$ cat src/rtl/rs_alu_station_if.sv
// rs_alu_station bus definitions.
// rs_alu_pkg carries the datapath widths shared with the rest of the back end.
// rs_alu_station_if groups the flush, dispatch, CDB and ALU-issue signals.
// The master side (dispatch/commit logic and rs_alu) drives requests.
// The slave side (the reservation station) drives disp_rdy_o and alu_o.

package rs_alu_pkg;
    localparam int XLEN         = 32;
    localparam int ALU_OP_WIDTH = 4;
endpackage

interface rs_alu_station_if #(
    parameter int TAG_W = 4
) ();
    // Issue payload to rs_alu, packed in the order {rs_v1, rs_v2, rs_op, rs_tag, rs_valid}
    typedef struct packed {
        logic [rs_alu_pkg::XLEN-1:0]         rs_v1;
        logic [rs_alu_pkg::XLEN-1:0]         rs_v2;
        logic [rs_alu_pkg::ALU_OP_WIDTH-1:0] rs_op;
        logic [TAG_W-1:0]                    rs_tag;
        logic                                rs_valid;
    } rs_alu_struct_o;

    logic                                flush_i;
    logic                                disp_valid_i;
    logic                                disp_rdy_o;
    logic [rs_alu_pkg::ALU_OP_WIDTH-1:0] disp_op_i;
    logic [TAG_W-1:0]                    disp_tag_i;
    logic                                disp_r1_i;
    logic [rs_alu_pkg::XLEN-1:0]         disp_v1_i;
    logic [TAG_W-1:0]                    disp_q1_i;
    logic                                disp_r2_i;
    logic [rs_alu_pkg::XLEN-1:0]         disp_v2_i;
    logic [TAG_W-1:0]                    disp_q2_i;
    logic                                cdb_valid_i;
    logic [TAG_W-1:0]                    cdb_tag_i;
    logic [rs_alu_pkg::XLEN-1:0]         cdb_value_i;
    logic                                alu_rdy_i;
    rs_alu_struct_o                      alu_o;

    modport master (
        output flush_i, disp_valid_i, disp_op_i, disp_tag_i,
               disp_r1_i, disp_v1_i, disp_q1_i,
               disp_r2_i, disp_v2_i, disp_q2_i,
               cdb_valid_i, cdb_tag_i, cdb_value_i, alu_rdy_i,
        input  disp_rdy_o, alu_o
    );

    modport slave (
        input  flush_i, disp_valid_i, disp_op_i, disp_tag_i,
               disp_r1_i, disp_v1_i, disp_q1_i,
               disp_r2_i, disp_v2_i, disp_q2_i,
               cdb_valid_i, cdb_tag_i, cdb_value_i, alu_rdy_i,
        output disp_rdy_o, alu_o
    );
endinterface

$ cat src/rtl/rs_alu_station.sv
// rs_alu_station: reservation station in front of the rs_alu functional unit.
// Holds DEPTH dispatched ALU ops, snoops the CDB for pending operands and
// presents one fully-ready op per cycle on alu_o. An entry is freed when
// rs_alu accepts it (alu_rdy_i high while alu_o.rs_valid).
// Optional feature macro: RS_ALU_AGE_SELECT_EN
//   defined   - oldest ready entry issues first (per-entry saturating age)
//   undefined - lowest-index ready entry issues first

module rs_alu_station #(
    parameter int DEPTH = 4,
    parameter int TAG_W = 4
) (
    input logic            clk,
    input logic            rst_n,
    rs_alu_station_if.slave bus
);
    import rs_alu_pkg::*;

    localparam int IDX_W = (DEPTH > 1) ? $clog2(DEPTH) : 1;

    // Control state (reset)
    logic [DEPTH-1:0] busy;
    logic             hold_vld;
    logic [IDX_W-1:0] hold_idx;

    // Payload state (not reset, qualified by busy)
    logic [ALU_OP_WIDTH-1:0] op_q  [DEPTH];
    logic [TAG_W-1:0]        tag_q [DEPTH];
    logic [DEPTH-1:0]        r1_q;
    logic [DEPTH-1:0]        r2_q;
    logic [XLEN-1:0]         v1_q  [DEPTH];
    logic [XLEN-1:0]         v2_q  [DEPTH];
    logic [TAG_W-1:0]        q1_q  [DEPTH];
    logic [TAG_W-1:0]        q2_q  [DEPTH];

`ifdef RS_ALU_AGE_SELECT_EN
    logic [IDX_W-1:0] age_q [DEPTH];
    logic [IDX_W-1:0] best_age;
`endif

    // Derived combinational signals
    logic [DEPTH-1:0] ready;
    logic             disp_rdy;
    logic [IDX_W-1:0] free_idx;
    logic             sel_valid;
    logic [IDX_W-1:0] sel_idx;
    logic             accept;
    logic             retire;
    logic             in1_r;
    logic             in2_r;
    logic [XLEN-1:0]  in1_v;
    logic [XLEN-1:0]  in2_v;

    assign ready    = busy & r1_q & r2_q;
    assign disp_rdy = ~&busy;
    assign accept   = bus.disp_valid_i && disp_rdy && !bus.flush_i;
    assign retire   = sel_valid && bus.alu_rdy_i && !bus.flush_i;

    assign bus.disp_rdy_o = disp_rdy;

    // Incoming operands may be completed by a CDB broadcast in the same cycle
    assign in1_r = bus.disp_r1_i || (bus.cdb_valid_i && (bus.disp_q1_i == bus.cdb_tag_i));
    assign in2_r = bus.disp_r2_i || (bus.cdb_valid_i && (bus.disp_q2_i == bus.cdb_tag_i));
    assign in1_v = bus.disp_r1_i ? bus.disp_v1_i : bus.cdb_value_i;
    assign in2_v = bus.disp_r2_i ? bus.disp_v2_i : bus.cdb_value_i;

    // Lowest-index free entry receives the next dispatch
    always_comb begin
        // NOTE: every always_comb output gets a default first so no path can infer a latch.
        free_idx = '0;
        for (int i = DEPTH - 1; i >= 0; i--) begin
            if (!busy[i]) free_idx = IDX_W'(i);
        end
    end

    // Issue selection; a stalled entry stays selected until rs_alu takes it
    always_comb begin
        sel_valid = 1'b0;
        sel_idx   = '0;
`ifdef RS_ALU_AGE_SELECT_EN
        best_age  = '0;
`endif
        if (hold_vld && ready[hold_idx]) begin
            sel_valid = 1'b1;
            sel_idx   = hold_idx;
        end else begin
            for (int i = 0; i < DEPTH; i++) begin
`ifdef RS_ALU_AGE_SELECT_EN
                // Strictly greater keeps ties on the lowest index
                if (ready[i] && (!sel_valid || (age_q[i] > best_age))) begin
                    sel_valid = 1'b1;
                    sel_idx   = IDX_W'(i);
                    best_age  = age_q[i];
                end
`else
                if (ready[i] && !sel_valid) begin
                    sel_valid = 1'b1;
                    sel_idx   = IDX_W'(i);
                end
`endif
            end
        end
    end

    // Drive the issue payload; all fields are zero when nothing is ready
    always_comb begin
        bus.alu_o = '0;
        if (sel_valid) begin
            bus.alu_o.rs_v1    = v1_q[sel_idx];
            bus.alu_o.rs_v2    = v2_q[sel_idx];
            bus.alu_o.rs_op    = op_q[sel_idx];
            bus.alu_o.rs_tag   = tag_q[sel_idx];
            bus.alu_o.rs_valid = 1'b1;
        end
    end

    // Occupancy, stall-hold and age bookkeeping
    always_ff @(posedge clk or negedge rst_n) begin
        // NOTE: sequential state uses non-blocking assignments so every register samples pre-edge values.
        if (!rst_n) begin
            busy     <= '0;
            hold_vld <= 1'b0;
            hold_idx <= '0;
`ifdef RS_ALU_AGE_SELECT_EN
            for (int i = 0; i < DEPTH; i++) age_q[i] <= '0;
`endif
        end else if (bus.flush_i) begin
            busy     <= '0;
            hold_vld <= 1'b0;
        end else begin
            hold_vld <= sel_valid && !bus.alu_rdy_i;
            hold_idx <= sel_idx;
            // Retired and dispatched entries never coincide: a retiring entry is still busy
            if (retire) busy[sel_idx] <= 1'b0;
            if (accept) busy[free_idx] <= 1'b1;
`ifdef RS_ALU_AGE_SELECT_EN
            if (accept) begin
                for (int i = 0; i < DEPTH; i++) begin
                    if (busy[i] && (age_q[i] != IDX_W'(DEPTH - 1))) age_q[i] <= age_q[i] + 1'b1;
                end
                age_q[free_idx] <= '0;
            end
`endif
        end
    end

    // Entry payload: dispatch write and CDB operand capture
    always_ff @(posedge clk) begin
        // NOTE: payload storage has no reset; busy gates every use, so stale contents are never visible.
        for (int i = 0; i < DEPTH; i++) begin
            if (accept && (free_idx == IDX_W'(i))) begin
                op_q[i]  <= bus.disp_op_i;
                tag_q[i] <= bus.disp_tag_i;
                r1_q[i]  <= in1_r;
                v1_q[i]  <= in1_v;
                q1_q[i]  <= bus.disp_q1_i;
                r2_q[i]  <= in2_r;
                v2_q[i]  <= in2_v;
                q2_q[i]  <= bus.disp_q2_i;
            end else if (busy[i] && bus.cdb_valid_i && !(retire && (sel_idx == IDX_W'(i)))) begin
                if (!r1_q[i] && (q1_q[i] == bus.cdb_tag_i)) begin
                    r1_q[i] <= 1'b1;
                    v1_q[i] <= bus.cdb_value_i;
                end
                if (!r2_q[i] && (q2_q[i] == bus.cdb_tag_i)) begin
                    r2_q[i] <= 1'b1;
                    v2_q[i] <= bus.cdb_value_i;
                end
            end
        end
    end

endmodule

$ cat src/flat_wrapper.sv
// flat-port wrapper written by rule: the top's interface ports become plain ports
module rs_alu_station_flat import rs_alu_pkg::*;
#(
    parameter int DEPTH = 4,
    parameter int TAG_W = 4
)
  (clk, rst_n, bus_flush_i, bus_disp_valid_i, bus_disp_op_i, bus_disp_tag_i, bus_disp_r1_i, bus_disp_v1_i, bus_disp_q1_i, bus_disp_r2_i, bus_disp_v2_i, bus_disp_q2_i, bus_cdb_valid_i, bus_cdb_tag_i, bus_cdb_value_i, bus_alu_rdy_i, bus_disp_rdy_o, bus_alu_o);
  rs_alu_station_if #(.TAG_W(TAG_W)) bus_i ();
  input logic clk;
  input logic rst_n;
  input wire logic [$bits(bus_i.flush_i)-1:0] bus_flush_i;
  input wire logic [$bits(bus_i.disp_valid_i)-1:0] bus_disp_valid_i;
  input wire logic [$bits(bus_i.disp_op_i)-1:0] bus_disp_op_i;
  input wire logic [$bits(bus_i.disp_tag_i)-1:0] bus_disp_tag_i;
  input wire logic [$bits(bus_i.disp_r1_i)-1:0] bus_disp_r1_i;
  input wire logic [$bits(bus_i.disp_v1_i)-1:0] bus_disp_v1_i;
  input wire logic [$bits(bus_i.disp_q1_i)-1:0] bus_disp_q1_i;
  input wire logic [$bits(bus_i.disp_r2_i)-1:0] bus_disp_r2_i;
  input wire logic [$bits(bus_i.disp_v2_i)-1:0] bus_disp_v2_i;
  input wire logic [$bits(bus_i.disp_q2_i)-1:0] bus_disp_q2_i;
  input wire logic [$bits(bus_i.cdb_valid_i)-1:0] bus_cdb_valid_i;
  input wire logic [$bits(bus_i.cdb_tag_i)-1:0] bus_cdb_tag_i;
  input wire logic [$bits(bus_i.cdb_value_i)-1:0] bus_cdb_value_i;
  input wire logic [$bits(bus_i.alu_rdy_i)-1:0] bus_alu_rdy_i;
  output wire logic [$bits(bus_i.disp_rdy_o)-1:0] bus_disp_rdy_o;
  output wire logic [$bits(bus_i.alu_o)-1:0] bus_alu_o;
  assign bus_i.flush_i = bus_flush_i;
  assign bus_i.disp_valid_i = bus_disp_valid_i;
  assign bus_i.disp_op_i = bus_disp_op_i;
  assign bus_i.disp_tag_i = bus_disp_tag_i;
  assign bus_i.disp_r1_i = bus_disp_r1_i;
  assign bus_i.disp_v1_i = bus_disp_v1_i;
  assign bus_i.disp_q1_i = bus_disp_q1_i;
  assign bus_i.disp_r2_i = bus_disp_r2_i;
  assign bus_i.disp_v2_i = bus_disp_v2_i;
  assign bus_i.disp_q2_i = bus_disp_q2_i;
  assign bus_i.cdb_valid_i = bus_cdb_valid_i;
  assign bus_i.cdb_tag_i = bus_cdb_tag_i;
  assign bus_i.cdb_value_i = bus_cdb_value_i;
  assign bus_i.alu_rdy_i = bus_alu_rdy_i;
  assign bus_disp_rdy_o = bus_i.disp_rdy_o;
  assign bus_alu_o = bus_i.alu_o;
  rs_alu_station #(.DEPTH(DEPTH), .TAG_W(TAG_W)) u_core (.clk(clk), .rst_n(rst_n), .bus(bus_i));
endmodule
$ cat config.mk
export PLATFORM = asap7
export DESIGN_NAME = rs_alu_station_flat
export DESIGN_NICKNAME = d
export VERILOG_FILES = /design/src/rtl/rs_alu_station_if.sv /design/src/rtl/rs_alu_station.sv /design/src/flat_wrapper.sv
export SDC_FILE = /design/constraint.sdc
export NUM_CORES = 1
export LEC_CHECK = 0
export BUFFER_PORTS_ARGS = -buffer_cell BUFx2_ASAP7_75t_R
export CORE_MARGIN = 1.2
export CORE_UTILIZATION = 35
export CORNER = TC
export CTS_BUF_LIST = BUFx4_ASAP7_75t_R BUFx8_ASAP7_75t_R BUFx16f_ASAP7_75t_R
export CTS_CLUSTER_SIZE = 10
export DETAILED_ROUTE_END_ITERATION = 10
export GPL_TIMING_DRIVEN = 1
export HOLD_SLACK_MARGIN = 15.0
export PLACE_DENSITY = 0.6
export SLEW_MARGIN = 40
export SYNTH_ARGS = -nofsm -noshare
export SYNTH_HDL_FRONTEND = slang
export SYNTH_SLANG_ARGS = --single-unit
$ cat constraint.sdc
# times in ps, capacitances in fF
create_clock -name clk -period 600 [get_ports clk]
set_clock_uncertainty 10 [all_clocks]
set_input_delay 180 -clock clk [delete_from_list [all_inputs] [get_ports clk]]
set_output_delay 180 -clock clk [all_outputs]
set_load 5 [all_outputs]
-- After elaboration in Yosys (flattened, before gate mapping)
Memory sizes are Yosys's and may differ from the RTL's.
Index checks and enable logic that the tools add are counted.
- memories kept: 6
- flip-flop bits (word level): 15
- bits in writable memories: 320
- output and inout bits: 74
- word-level logic and storage cells: 281
- input port bits: 124
- memory list (name ; words ; bits a word ; rd ports ; clocked after memory_dff ; write ports ; line ; text):
    u_core.v1_q ; 4 ; 32 ; 1 ; 0 ; 4 ; rs_alu_station.sv:31 ; logic [XLEN-1:0] v1_q [DEPTH];
    u_core.v2_q ; 4 ; 32 ; 1 ; 0 ; 4 ; rs_alu_station.sv:32 ; logic [XLEN-1:0] v2_q [DEPTH];
    u_core.op_q ; 4 ; 4 ; 1 ; 0 ; 1 ; rs_alu_station.sv:27 ; logic [ALU_OP_WIDTH-1:0] op_q [DEPTH];
    u_core.q1_q ; 4 ; 4 ; 4 ; 0 ; 1 ; rs_alu_station.sv:33 ; logic [TAG_W-1:0] q1_q [DEPTH];
    u_core.q2_q ; 4 ; 4 ; 4 ; 0 ; 1 ; rs_alu_station.sv:34 ; logic [TAG_W-1:0] q2_q [DEPTH];
    u_core.tag_q ; 4 ; 4 ; 1 ; 0 ; 1 ; rs_alu_station.sv:28 ; logic [TAG_W-1:0] tag_q [DEPTH];
- equality and inequality tests: 16
- bitwise logic cells: 13
- muxes and demuxes: 138
- reduce and logical (&&, ||, !) cells: 92
- $lt $le $gt $ge: 5
- operators with widths (kind ; number):
    32-bit 2-to-1 mux ; 10
    1-bit 2-to-1 mux ; 89
    73-bit 2-to-1 mux ; 1
    4-bit 2-to-1 mux ; 16
    4-bit OR reduction ; 12
    4-bit == test ; 10
    2-bit 2-to-1 mux ; 19
    1-bit logical AND ; 37
    2-bit nonzero test ; 12
    1-bit zero test ; 18
    2-bit AND reduction ; 8
    4-bit bitwise AND ; 3
    2-bit by 3-bit less-than comparator with 1-bit output, second input constant ; 3
    2-bit == test, second input constant ; 4
    1-bit OR ; 8
    1-bit demux with 2-bit select ; 2
    2-bit by 1-bit == test with 1-bit output, second input constant ; 2
    2-bit by 1-bit >= comparator with 1-bit output, second input constant ; 2
    2-bit zero test ; 2
    4-bit inverter ; 1
    4-bit OR ; 1
    4-bit AND reduction ; 1
    1-bit binary-select mux with 2-bit select ; 1
    1-bit logical OR ; 2

-- Depth between registers and ports, before layout
Gate-level depths: netlist of run 1.
- word-level depth: 29
- mapped depth: 10
- gate-level depth less buffers: 6

-- Worst setup path before layout of run 1
OpenSTA, ideal clock, no wires.
- kind: register -> output
- start: register u_core.busy[1]
- end: output bus_alu_o[63]
- data required time: 410.0 ps
- path buffers: 2
- arrival: 337.2 ps
- slack: 72.8 ps
- stages on the path, launching flop included: 9
- cells stage by stage: DFFASRHQNx1 -> OR3x1 -> OA211x2 -> AO22x2 -> OR2x2 -> BUFx3 -> BUFx3 -> AND4x1 -> AO221x2
- cells in the longest elaborated chain, start to end: 15
- elaborated cells between the ends (all ways): 22
- those cells by class: mux: 13; bitwise: 2; reduce/logical: 6; memory: 1
- ends and longest elaborated chain (item ; line ; text):
    from (decl) ; rs_alu_station.sv:22 ; logic [DEPTH-1:0] busy;
    from (signal assigned) ; rs_alu_station.sv:121 ; busy <= '0;
    from (signal assigned) ; rs_alu_station.sv:128 ; busy <= '0;
    from (signal, indexed assignment) ; rs_alu_station.sv:134 ; if (retire) busy[sel_idx] <= 1'b0;
    4-bit bitwise AND * (2 in a row) ; rs_alu_station.sv:54 ; assign ready = busy & r1_q & r2_q;
    1-bit logical AND ; rs_alu_station.sv:96 ; if (ready[i] && !sel_valid) begin
    1-bit 2-to-1 mux ; rs_alu_station.sv:96 ;
    1-bit 2-to-1 mux ; rs_alu_station.sv:83 ; if (hold_vld && ready[hold_idx]) begin
    1-bit zero test ; rs_alu_station.sv:96 ;
    1-bit logical AND ; rs_alu_station.sv:96 ;
    1-bit 2-to-1 mux ; rs_alu_station.sv:96 ;
    1-bit 2-to-1 mux ; rs_alu_station.sv:83 ;
    1-bit zero test ; rs_alu_station.sv:96 ;
    1-bit logical AND ; rs_alu_station.sv:96 ;
    2-bit 2-to-1 mux ; rs_alu_station.sv:96 ;
    2-bit 2-to-1 mux ; rs_alu_station.sv:83 ;
    memory 4 x 32 bit ; n/a ;
    73-bit 2-to-1 mux * ; rs_alu_station.sv:108 ; if (sel_valid) begin
    to (decl) ; flat_wrapper.sv:26 ; output wire logic [$bits(bus_i.alu_o)-1:0] bus_alu_o;
Mark *: on every way between the ends. The rest lies on a longest branch, timed or not. The select of a mux whose other input is x is not followed.

-- Worst setup path after layout of run 1
- start: register u_core.hold_idx[0]
- end: output bus_alu_o[30]
- cells in the longest elaborated chain, start to end: 6
- elaborated cells between the ends (all ways): 7
- those cells by class: mux: 5; reduce/logical: 1; memory: 1
- ends and longest elaborated chain (item ; line ; text):
    from (decl) ; rs_alu_station.sv:24 ; logic [IDX_W-1:0] hold_idx;
    from (signal assigned) ; rs_alu_station.sv:132 ; hold_idx <= sel_idx;
    1-bit binary-select mux with 2-bit select ; rs_alu_station.sv:83 ;
    1-bit 2-to-1 mux (not written as such) ; rs_alu_station.sv:83 ;
    1-bit logical AND ; rs_alu_station.sv:83 ;
    2-bit 2-to-1 mux ; rs_alu_station.sv:83 ;
    memory 4 x 32 bit ; n/a ;
    73-bit 2-to-1 mux * ; rs_alu_station.sv:108 ;
Marks and branches as above.

==> results of run 1 <==
-- stage by stage --
step           util [%]  area (µm²)  std cells  total power, mW
2_1_floorplan         -         317       2532             1.70
3_3_place_gp       36.6         326       2791             1.82
3_5_place_dp       36.6         326       2791             1.83
4_1_cts            40.0         356       2881             2.63
5_1_grt            40.4         360       2890             2.71
6_report           40.4         360       2890             2.64
-- power by group --
| group | switching, mW | total [mW] | internal, mW |
|---|---|---|---|
| Clock | 0.293 | 0.738 | 0.444 |
| Combinational | 0.388 | 0.838 | 0.449 |
| Sequential | 0.144 | 1.06 | 0.919 |
-- area by class of cell --
class	instances	area [µm²]	area share, %
multi-input combinational	1815	196	54.3
sequential	335	98.3	27.3
timing repair buffer	320	39.9	11.1
clock buffer	44	12.5	3.48
tap	276	8.05	2.24
inverter	90	4.04	1.12
clock inverter	3	1.20	0.332
tie	7	0.306	0.0851
-- sequential cells by signal (all words and copies together) (netlist names) --
register / count
u_core.v1_q: 128
u_core.tag_q: 16
u_core.q2_q: 16
u_core.v2_q: 128
u_core.q1_q: 16
u_core.busy: 4
u_core.r2_q: 4
u_core.hold_idx: 2
u_core.r1_q: 4
u_core.hold_vld: 1
u_core.op_q: 16
-- placed cells by master, fill, tap and decap left out, types with 23 or more instances in the layout --
master      n
BUFx16f    42
AND2x2    146
OR3x1      23
BUFx6f     86
AO221x2    70
BUFx3      56
AO21x1    467
AOI211x1  194
NOR2x2     51
AND3x1     83
INVx1      89
XOR2x2     29
DFFHQNx1  328
NOR2x1    345
AOI21x1   143
AND4x1     74
OA211x2    65
NAND2x1    73
BUFx2     126
-- path summary, 6_finish.rpt --
check                                                    start  slack, ps                        endpoint
worst max-delay path            u_core.hold_idx[0]$_DFFE_PN0N_        -48                   bus_alu_o[30]
worst min-delay path               u_core.op_q[2][3]$_DFFE_PP_         65     u_core.op_q[2][3]$_DFFE_PP_
max in group asynchronous                                rst_n        490       u_core.hold_vld$_DFF_PN0_
worst max register to register        u_core.busy[0]$_DFF_PN0_        194     u_core.v2_q[3][5]$_DFFE_PP_
worst min register to register     u_core.op_q[2][3]$_DFFE_PP_         65     u_core.op_q[2][3]$_DFFE_PP_
min in group asynchronous                                rst_n         68  u_core.hold_idx[1]$_DFFE_PN0N_
-- kinds of logic after synthesis --
logic type / count (synthesis) / synth area share [%]
AOI/OAI and AO/OA: 951 / 35.4
other: 1 / 0.0138
DFF: 335 / 31.0
xor gates and xnor gates: 37 / 1.87
buffers and inverters: 376 / 8.22
and+or+nand+nor: 826 / 23.5
-- worst min-delay path, cell delays in order, from the launching register on --
cell	delay, ps
DFFHQNx1	53
NOR2x1	14
AO21x1	19
-- routing by layer --
metal | wire, µm | share of wire (%) | vias to the layer above
M7 | 0 | 0 | -
M6 | 0 | 0 | 0
M5 | 323 | 3.2 | 0
M4 | 1210 | 12 | 272
M3 | 4930 | 48 | 1841
M2 | 3770 | 37 | 14300
M1 | - | - | 9030
-- repair_timing --
action,4_1_cts,5_1_grt
cloned,19,3
pin swaps,94,40
hold endpoints to repair,0,0
setup endpoints to repair,72,72
setup buffers,24,2
gates resized for setup,317,27
==> summary.md, run 1 <==
| Metric | Value |
|---|---|
| Critical path required time | 410 ps |
| DRC | 0 |
| Ys Warns | 1 |
| GR Util All Layers | 11.3% |
| Vias in the first global route | 22900 |
| Async SR Flop Fraction | 2.09% |
| Critical Path AT | 458 ps |
| Routed Antenna Nets | 0 |
| M2 Usage GRT | 26.1% |
| Top cell by count, worst path | BUFx10 |
| CTS tree | done |
| Clk buf depth | 3 |
| Pwr dens | 7330 mW/mm² |
| Cells on worst reg2reg path | 8 |
| Rows | 110 |
| Synth Instances | 2526 |
| Buf/Inv on CP | 4 |
| Via count | 25500 |
| I/O pin total | 198 |
| Worst setup EP type | output port |
| Post-layout minimum cycle time | 648 ps |
| Core area | 892 µm² |
| Most common cell in the netlist | AO21x1 |
| Worst hold slack | 64.6 ps |
| Crit Path Max Fanout | 33 |
| Count of input and output buffers | 197 |
| Die area | 0.00105 mm² |
| Number of fill cells | 4220 |
| GPL Wtd Cong | 0.577 |
| Worst Tran Pin Value | 190 ps |
| First drt pass iteration count | 5 |
| Final setup margin | -47.8 ps |
| CTS buffer count | 39 |
| Pin count of the biggest net entering global routing | 74 |
| Total of max-cap violations | 0 |
| HPWL after detailed placement | 6190 µm |
| CTS Hold Bufs | 0 |
| Status | finished with violations |
| First-pass GRT wire length | 14500 µm |
| Ant diodes | 0 |
| Clk sinks | 335 |
| Peak supply drop | 0.00260 V |
| M3 usage | 22.8% |
| CP delay by family, top | simple AND/OR/NAND/NOR gates |
| Yosys top cell area share | 30.2% |
| Die height | 32.5 µm |
| Detailed Route Iter0 Violations | 610 |
| Max frequency | 1540 MHz |
| Seq/Total Area, Yosys | 31.0% |
| Max incr delay on CP | 72 ps |
| Hold Vio Cnt, Final | 0 |
| Worst skew pair latency | 99 ps |
| Area leader, netlist | DFFHQNx1 |
| Crit path kind | reg -> out |
| Routed WL | 10200 µm |
| FF+latch count, synth | 335 |
| Static Leakage | 334 nW |
| Hold depth | 2 |
| Critical Path Stages | 9 |
| CP Launch Type | flip-flop |
| Final period util | 108% |
| Crit-path cells | BUFx10, INVx8, OA31x2, AND4x2, OR2x2, BUFx10, AND4x1, AO221x2, BUFx6f |
| Failing checks | negative setup slack |
| Final Setup Violations | 72 |
| GR peak layer | M2 |
| Synth cell count leaders | 467 x AO21x1, 395 x NOR2x1, 328 x DFFHQNx1 |
| Die width | 32.5 µm |
| Avg WL per Cell | 3.54 µm |
| Share of cells above drive strength 1 | 28.8% |
| Initial Util | 35.5% |
| Layout Area Growth over Synthesis | 13.7% |
| Root buffer cell | BUFx8 |
| Slew Limit Headroom | 40.8% |
| Place WS | 19.2 ps |
| Overflow after GRT | 0 |
| Synth Cell Area | 317 µm² |
| Final Max Tran Viols | 0 |
| Vias per cell | 8.81 |
| Ys flop type | DFFHQNx1 |
| Worst-path clk slew | 13 ps |
| Synth cell types | 40 |
| Htree depth | 2 |
| Area contributors post-synth | DFFHQNx1 30%, AO21x1 13%, NOR2x1 11% |
| RSZ-0062 raised after global routing | yes |
| Setup TNS | -2828 ps |
| M4 Usage GRT | 3.45% |
| Critical path's slowest cell | DFFASRHQNx1 |
| Synth Area per Inst | 0.125 µm² |
| Min-delay worst type | reg -> reg |
| NumNets Final | 2732 |
Power figures use the tool's default switching activity.
==> run 2, diff against run 1 <==
ABC_AREA = 1   (was unset)
SETUP_SLACK_MARGIN = 50.0   (was unset)
==> run 2 against run 1 <==
The run still ends with negative setup slack unresolved; cell area is 11% higher; non-clock buffer count increased by 33; global-route usage decreased by 0.79 points; count of clock-buffer cells in the layout decreased by 1.
==> summary.md, run 2 <==
| Metric | Value |
|---|---|
| Share of cells above drive strength 1 | 18.6% (-10 points) |
| Pin count of the biggest net entering global routing | 65 (-12%) |
| Overflow after GRT | 0 (unchanged) |
| Peak supply drop | 0.00224 V (-14%) |
| Reg area | 98.3 µm² (unchanged) |
| Seq/Total Area, Yosys | 27.2% (-3.8 points) |
| Die area | 0.00119 mm² (+13%) |
| Synth Area per Inst | 0.116 µm² (-7.3%) |
| Count of input and output buffers | 197 (unchanged) |
| First drt pass iteration count | 4 (-1) |
| Clk buf depth | 3 (unchanged) |
| Area leader, netlist | DFFHQNx1 |
| CTS Hold Bufs | 0 (unchanged) |
| Final Setup Violations | 72 (unchanged) |
| Max frequency | 1550 MHz (+0.65%) |
| Critical Path AT | 454 ps (-4 ps) |
| Area of placed instances | 379 µm² (+16%) |
| Net Switching | 787 µW (-4.7%) |
| Final Max Tran Viols | 0 (unchanged) |
| Most common cell in the netlist | NAND2x1 |
| CP Launch Type | flip-flop |
| Number of fill cells | 5224 (+24%) |
| Most common cell after layout, fill and taps aside | NAND2x1 |
| CTS tree | done |
| Routed Antenna Nets | 0 (unchanged) |
| Root buffer cell | BUFx8 |
| Worst skew pair latency | 95 ps (-4 ps) |
| Commonest non-fill, non-tap cells in the layout | 1035 x NAND2x1, 344 x INVx1, 328 x DFFHQNx1, 265 x OAI21x1, 257 x NAND3x1 |
| Place WS | 19.3 ps (+0.186 ps) |
| First-pass GRT wire length | 15100 µm (+4.4%) |
| Slew Limit Headroom | 41.7% (+0.90 points) |
| Ys Warns | 1 (unchanged) |
| RSZ-0062 raised after global routing | yes |
| Seq pwr share | 39.8% (-0.5 points) |
| HPWL after detailed placement | 7580 µm (+22%) |
| Final period util | 107% (-0.70 points) |
| NumNets Final | 3394 (+24%) |
| Regs by FF count | u_core.v1_q: 128 flops, u_core.v2_q: 128 flops |
| Area contributors post-synth | DFFHQNx1 26%, NAND2x1 25%, NAND3x1 11% |
| Clock share of power | 29.3% (+1.3 points) |
| Die height | 34.5 µm (+6.3%) |
| Avg WL per Cell | 3.02 µm (-15%) |
| Failing checks | negative setup slack |
| Worst Tran Pin Value | 187 ps (-2.89 ps) |
| Cell internal pwr | 1.70 mW (-6.3%) |
| CTS buffer count | 39 (unchanged) |
| Min-delay worst type | reg -> reg |
| Ys flop type | DFFHQNx1 |
| Synth cell types | 32 (-20%) |
| Synth Cell Area | 361 µm² (+14%) |
| Sw frac | 31.7% (+0.36 points) |
| Die width | 34.5 µm (+6.3%) |
| GR Util All Layers | 10.5% (-0.79 points) |
| Yosys top cell area share | 26.5% (-3.7 points) |
| Design area | 401 µm² (+11%) |
| Vias in the first global route | 23400 (+2.3%) |
| Crit path kind | reg -> out |
| Final setup margin | -43.6 ps (+4.17 ps) |
| Status | finished with violations |
| Synth cell count leaders | 1037 x NAND2x1, 353 x INVx1, 328 x DFFHQNx1 |
| WL M3 | 5310 µm (+7.6%) |
| Synth Instances | 3106 (+23%) |
| Post-layout minimum cycle time | 644 ps (-4.17 ps) |
| Initial Util | 35.4% (-0.12 points) |
| Routed WL | 10800 µm (+5.4%) |
| Rows | 118 (+7.3%) |
| Detailed Route Iter0 Violations | 352 (-42%) |
| Core area | 0.00102 mm² (+14%) |
| Async SR Flop Fraction | 2.09% (unchanged) |
| Worst setup EP type | output port |
| Crit Path Max Fanout | 32 (-3.0%) |
| GPL Wtd Cong | 0.601 (+4.3%) |
| Multi-input logic area | 230 µm² (+17%) |
| M2 wire length | 4220 µm (+12%) |
| DRC | 0 (unchanged) |
| I/O pin total | 198 (unchanged) |
| Total of max-cap violations | 0 (unchanged) |
| Pwr dens | 6200 mW/mm² (-15%) |
| Ant diodes | 0 (unchanged) |
| Worst-path clk slew | 11 ps (-2 ps) |
| Critical path required time | 410 ps (about the same) |
| FF+latch count, synth | 335 (unchanged) |
| Static Leakage | 368 nW (+10%) |
| Via count | 27000 (+6.1%) |
| Layout Area Growth over Synthesis | 11.1% |
| M4 WL post-DR | 858 µm (-29%) |
| Clk sinks | 335 (unchanged) |
| Vias per cell | 7.57 (-14%) |
| Htree depth | 2 (unchanged) |
| Combinational fraction of design power | 30.9% (-0.9 points) |
| Hold Vio Cnt, Final | 0 (unchanged) |
## run 2: routing by layer
metal	track usage (%)	part of all wire [%]	vias to the layer above
M6	0	0	2
M4	2.12	8.0	255
M3	21.8	49	1417
M2	24.2	39	15200
M5	2.49	3.6	2
M7	0.0934	0.10	-
M1	-	-	10100
## run 2: cell type report
cell class                      instances  share of cell area, %
Clock buffer                           43                   3.20
Tap cell                              296                   2.15
Tie cell                                7                 0.0763
Inverter                              356                   3.93
Sequential cell                       335                   24.5
Timing Repair Buffer                  353                   8.88
Multi-Input combinational cell       2178                   57.2
## run 2: per-stage QoR
stage	std cells	setup TNS (ps)	total power [mW]	hold slack, ps	utilization, %
final	3568	-2642	2.49	43.8	39.3
after global routing	3568	-4032	2.56	45.7	39.3
after CTS	3562	-2805	2.48	43.7	39.1
after detailed placement	3496	0	1.73	43.5	37.2
after global placement	3496	0	1.73	42.7	37.2
after floorplan	3112	0	1.60	41.5	-
## run 2: worst max-delay path, stage by stage, from the launching register on
cell,delay [ps]
DFFHQNx1,61
NOR2x1,25
AOI21x1,22
OAI21x1,29
INVx2,18
OAI21x1,12
NAND2x1,19
BUFx6f,20
NOR2x2,17
BUFx12f,27
AO22x1,40
OA21x2,26
BUFx6f,20
## run 2: logic make-up after synthesis
family / after synthesis / share of synthesized area [%]
and+or+nand+nor: 1489 / 41.4
xor gates and xnor gates: 38 / 1.69
buffers and inverters: 593 / 9.43
DFF: 335 / 27.2
AOI/OAI and AO/OA: 650 / 20.2
other: 1 / 0.0121
## run 2: power by group through the flow
stage | Sequential [mW] | Combinational, mW | Clock (mW)
2_1_floorplan | 1.00 | 0.599 | 0
3_3_place_gp | 1.01 | 0.723 | 0
3_5_place_dp | 1.01 | 0.721 | 0
4_1_cts | 0.989 | 0.759 | 0.734
5_1_grt | 0.995 | 0.803 | 0.757
6_report | 0.988 | 0.769 | 0.728
## run 2: repair_timing
item                                    4_1_cts  5_1_grt
resized for setup                           156       67
setup buffers                                21        3
endpoints found under the setup margin       73       73
pin swaps                                    19       29
cloned                                        2        2
## run 2: path summary, 6_finish.rpt
path | from | endpoint | slack [ps] | depth (start not counted)
max reg2reg | u_core.r2_q[3]$_SDFFCE_PN1P_ | u_core.v1_q[0][29]$_DFFE_PP_ | 78 | 16
max in group asynchronous | rst_n | u_core.busy[1]$_DFF_PN0_ | 485 | 1
min reg2reg | u_core.r2_q[2]$_SDFFCE_PN1P_ | u_core.r2_q[2]$_SDFFCE_PN1P_ | 44 | 1
max | u_core.r1_q[3]$_SDFFCE_PN1P_ | bus_alu_o[54] | -44 | 12
min in group asynchronous | rst_n | u_core.hold_idx[1]$_DFFE_PN0N_ | 78 | 1
min | u_core.r2_q[2]$_SDFFCE_PN1P_ | u_core.r2_q[2]$_SDFFCE_PN1P_ | 44 | 1
==> run 3, diff against run 2 <==
SKIP_LAST_GASP = 1   (was unset)
clock period = 640 ps   (was 600 ps; I/O delays follow)
==> run 3 against run 2 <==
The run still ends with negative setup slack unresolved; core utilization grew 0.19 points; count of clock-buffer cells in the layout up 2; worst setup slack better by 12 ps; cell count is essentially flat; sequential share of layout area fell by 0.12 points; critical path type unchanged.
==> summary.md, run 3 (synthesis results as in run 2) <==
| Metric | Value |
|---|---|
| Htree depth | 2 (unchanged) |
| WL M3 | 5170 µm (-2.5%) |
| Design area | 403 µm² (+0.49%) |
| Worst skew pair latency | 96 ps (about the same) |
| Placed cells | 3471 (-0.72%) |
| Total of max-cap violations | 0 (unchanged) |
| CTS buffer count | 39 (unchanged) |
| Critical Path AT | 469 ps (+16 ps) |
| Clk sinks | 335 (unchanged) |
| DRC | 0 (unchanged) |
| GR Util All Layers | 10.3% (-0.14 points) |
| Clk buf depth | 3 (unchanged) |
| Post-layout minimum cycle time | 671 ps |
| Initial Util | 35.4% (unchanged) |
| Failing checks | negative setup slack |
| NumNets Final | 3393 (-0.029%) |
| GPL Wtd Cong | 0.567 (-5.8%) |
| Vias per cell | 7.45 (-1.6%) |
| Top Layer Used | M5 |
| Count of input and output buffers | 197 (unchanged) |
| Hold Vio Cnt, Final | 0 (unchanged) |
| Ant diodes | 0 (unchanged) |
| CTS Hold Bufs | 0 (unchanged) |
| Slew Limit Headroom | 36.2% (-5.5 points) |
| Routed Antenna Nets | 0 (unchanged) |
| Area of placed instances | 377 µm² (-0.56%) |
| Pwr Total | 2.33 mW (-6.4%) |
| First-pass GRT wire length | 14900 µm (-1.3%) |
| Crit-path cells | BUFx3, NOR3x2, AOI21x1, AOI21x1, BUFx3, BUFx3, AOI21x1, NOR2x2, NOR2x2, BUFx12f, AO22x1, OA21x2, BUFx6f |
| Status | finished with violations |
| Root buffer cell | BUFx8 |
| Number of fill cells | 5127 (-1.9%) |
| Pin count of the biggest net entering global routing | 66 (+1.5%) |
| RSZ-0062 raised after global routing | yes |
| Regs by FF count | u_core.v1_q: 128 flops, u_core.v2_q: 128 flops |
| Vias in the first global route | 23400 (-0.35%) |
| HPWL after detailed placement | 7070 µm (-6.7%) |
| Critical path's slowest cell | DFFASRHQNx1 |
| Commonest non-fill, non-tap cells in the layout | 1034 x NAND2x1, 344 x INVx1, 328 x DFFHQNx1, 265 x OAI21x1, 256 x NAND3x1 |
| Rows | 118 (unchanged) |
| CTS tree | done |
| Min-delay worst type | reg -> reg |
| Layout Cells excl Fill | 3569 (+0.028%) |
| Core area | 0.00102 mm² (unchanged) |
| Layout Area Growth over Synthesis | 11.6% |
| Pwr dens | 5770 mW/mm² (-6.8%) |
| Share of cells above drive strength 1 | 19.4% (+0.79 points) |
| Worst-path clk slew | 11 ps (about the same) |
| Detailed Route Iter0 Violations | 335 (-4.8%) |
| Most common cell after layout, fill and taps aside | NAND2x1 |
| Crit path kind | reg -> out |
| Die width | 34.5 µm (unchanged) |
| Overflow after GRT | 0 (unchanged) |
| Final setup margin | -31.1 ps (+12.5 ps) |
| Die area | 0.00119 mm² (unchanged) |
| Final period util | 105% |
| CP Launch Type | flip-flop |
| Avg WL per Cell | 2.98 µm (-1.3%) |
| Routed WL | 10600 µm (-1.3%) |
| Worst setup EP type | output port |
| Via count | 26600 (-1.6%) |
| I/O pin total | 198 (unchanged) |
| Static Leakage | 375 nW (+2.0%) |
| Max frequency | 1490 MHz |
| M2 wire length | 4380 µm (+3.8%) |
| Final Setup Violations | 72 (unchanged) |
| Critical path required time | 438 ps (+28 ps) |
| M4 WL post-DR | 738 µm (-14%) |
| Crit Path Max Fanout | 22 (-31%) |
| Final Max Tran Viols | 0 (unchanged) |
| Worst Tran Pin Value | 204 ps (+17.4 ps) |
| Max incr delay on CP | 64 ps (+3 ps) |
| First drt pass iteration count | 4 (unchanged) |
| Die height | 34.5 µm (unchanged) |
| Peak supply drop | 0.00228 V (+1.6%) |
==> run 3: report_power, final <==
group | switching [mW] | total, mW | internal (mW)
Sequential | 0.0548 | 0.926 | 0.871
Combinational | 0.417 | 0.713 | 0.295
Clock | 0.261 | 0.688 | 0.427
==> run 3: area by class of cell <==
| type | count | area (µm²) | area share [%] |
|---|---|---|---|
| Multi-Input combinational cell | 2177 | 230 | 57.1 |
| Sequential cell | 335 | 98.3 | 24.4 |
| Timing Repair Buffer | 353 | 36.9 | 9.17 |
| Inverter | 356 | 15.8 | 3.92 |
| Clock buffer | 45 | 13.0 | 3.24 |
| Tap cell | 296 | 8.63 | 2.14 |
| Tie cell | 7 | 0.306 | 0.0760 |
==> run 3: metal layers <==
layer / global-route usage, % / vias up
M3: 21.2 / 1315
M1: - / 10100
M2: 24.6 / 14900
M6: 0 / 0
M5: 2.26 / 0
M4: 2.04 / 246
M7: 0 / -
==> run 3: final timing paths <==
kind                       cells after the start                              to                            from  slack [ps]
min in group asynchronous                      1  u_core.hold_idx[1]$_DFFE_PN0N_                           rst_n          87
max                                           13                    bus_alu_o[9]        u_core.busy[0]$_DFF_PN0_         -31
min                                            1    u_core.r2_q[1]$_SDFFCE_PN1P_    u_core.r2_q[1]$_SDFFCE_PN1P_          43
max reg2reg                                   17     u_core.v1_q[3][9]$_DFFE_PP_  u_core.hold_idx[0]$_DFFE_PN0N_         102
max in group asynchronous                      1        u_core.busy[2]$_DFF_PN0_                           rst_n         514
min reg2reg                                    1    u_core.r2_q[1]$_SDFFCE_PN1P_    u_core.r2_q[1]$_SDFFCE_PN1P_          43
==> run 3: through the flow <==
step	setup slack, ps	utilization (%)	setup TNS [ps]	hold slack (ps)
finish	-31.1	39.5	-1717	43.2
global route	-45.8	39.5	-2941	44.6
CTS	-19.7	39.0	-1068	43.4
detailed placement	41.3	37.0	0	43.3
global placement	45.7	37.0	0	42.8
floorplan	74.2	-	0	41.5
==> run 3: worst max-delay path: cells and delay by family, from the launching register on <==
family,cells,cell delay [ps]
AND/OR/NAND/NOR,3,64
flip-flops,1,64
AO/OA/AOI/OAI,5,109
buffers and inverters,5,124
==> run 3: what timing repair did <==
| action | 4_1_cts | 5_1_grt |
|---|---|---|
| endpoints found under the setup margin | 72 | 72 |
| setup buffers | 24 | 16 |
| pin swaps | 40 | 44 |
| hold endpoints to repair | 0 | 0 |
| resized for setup | 167 | 78 |
| cloned | 4 | 6 |
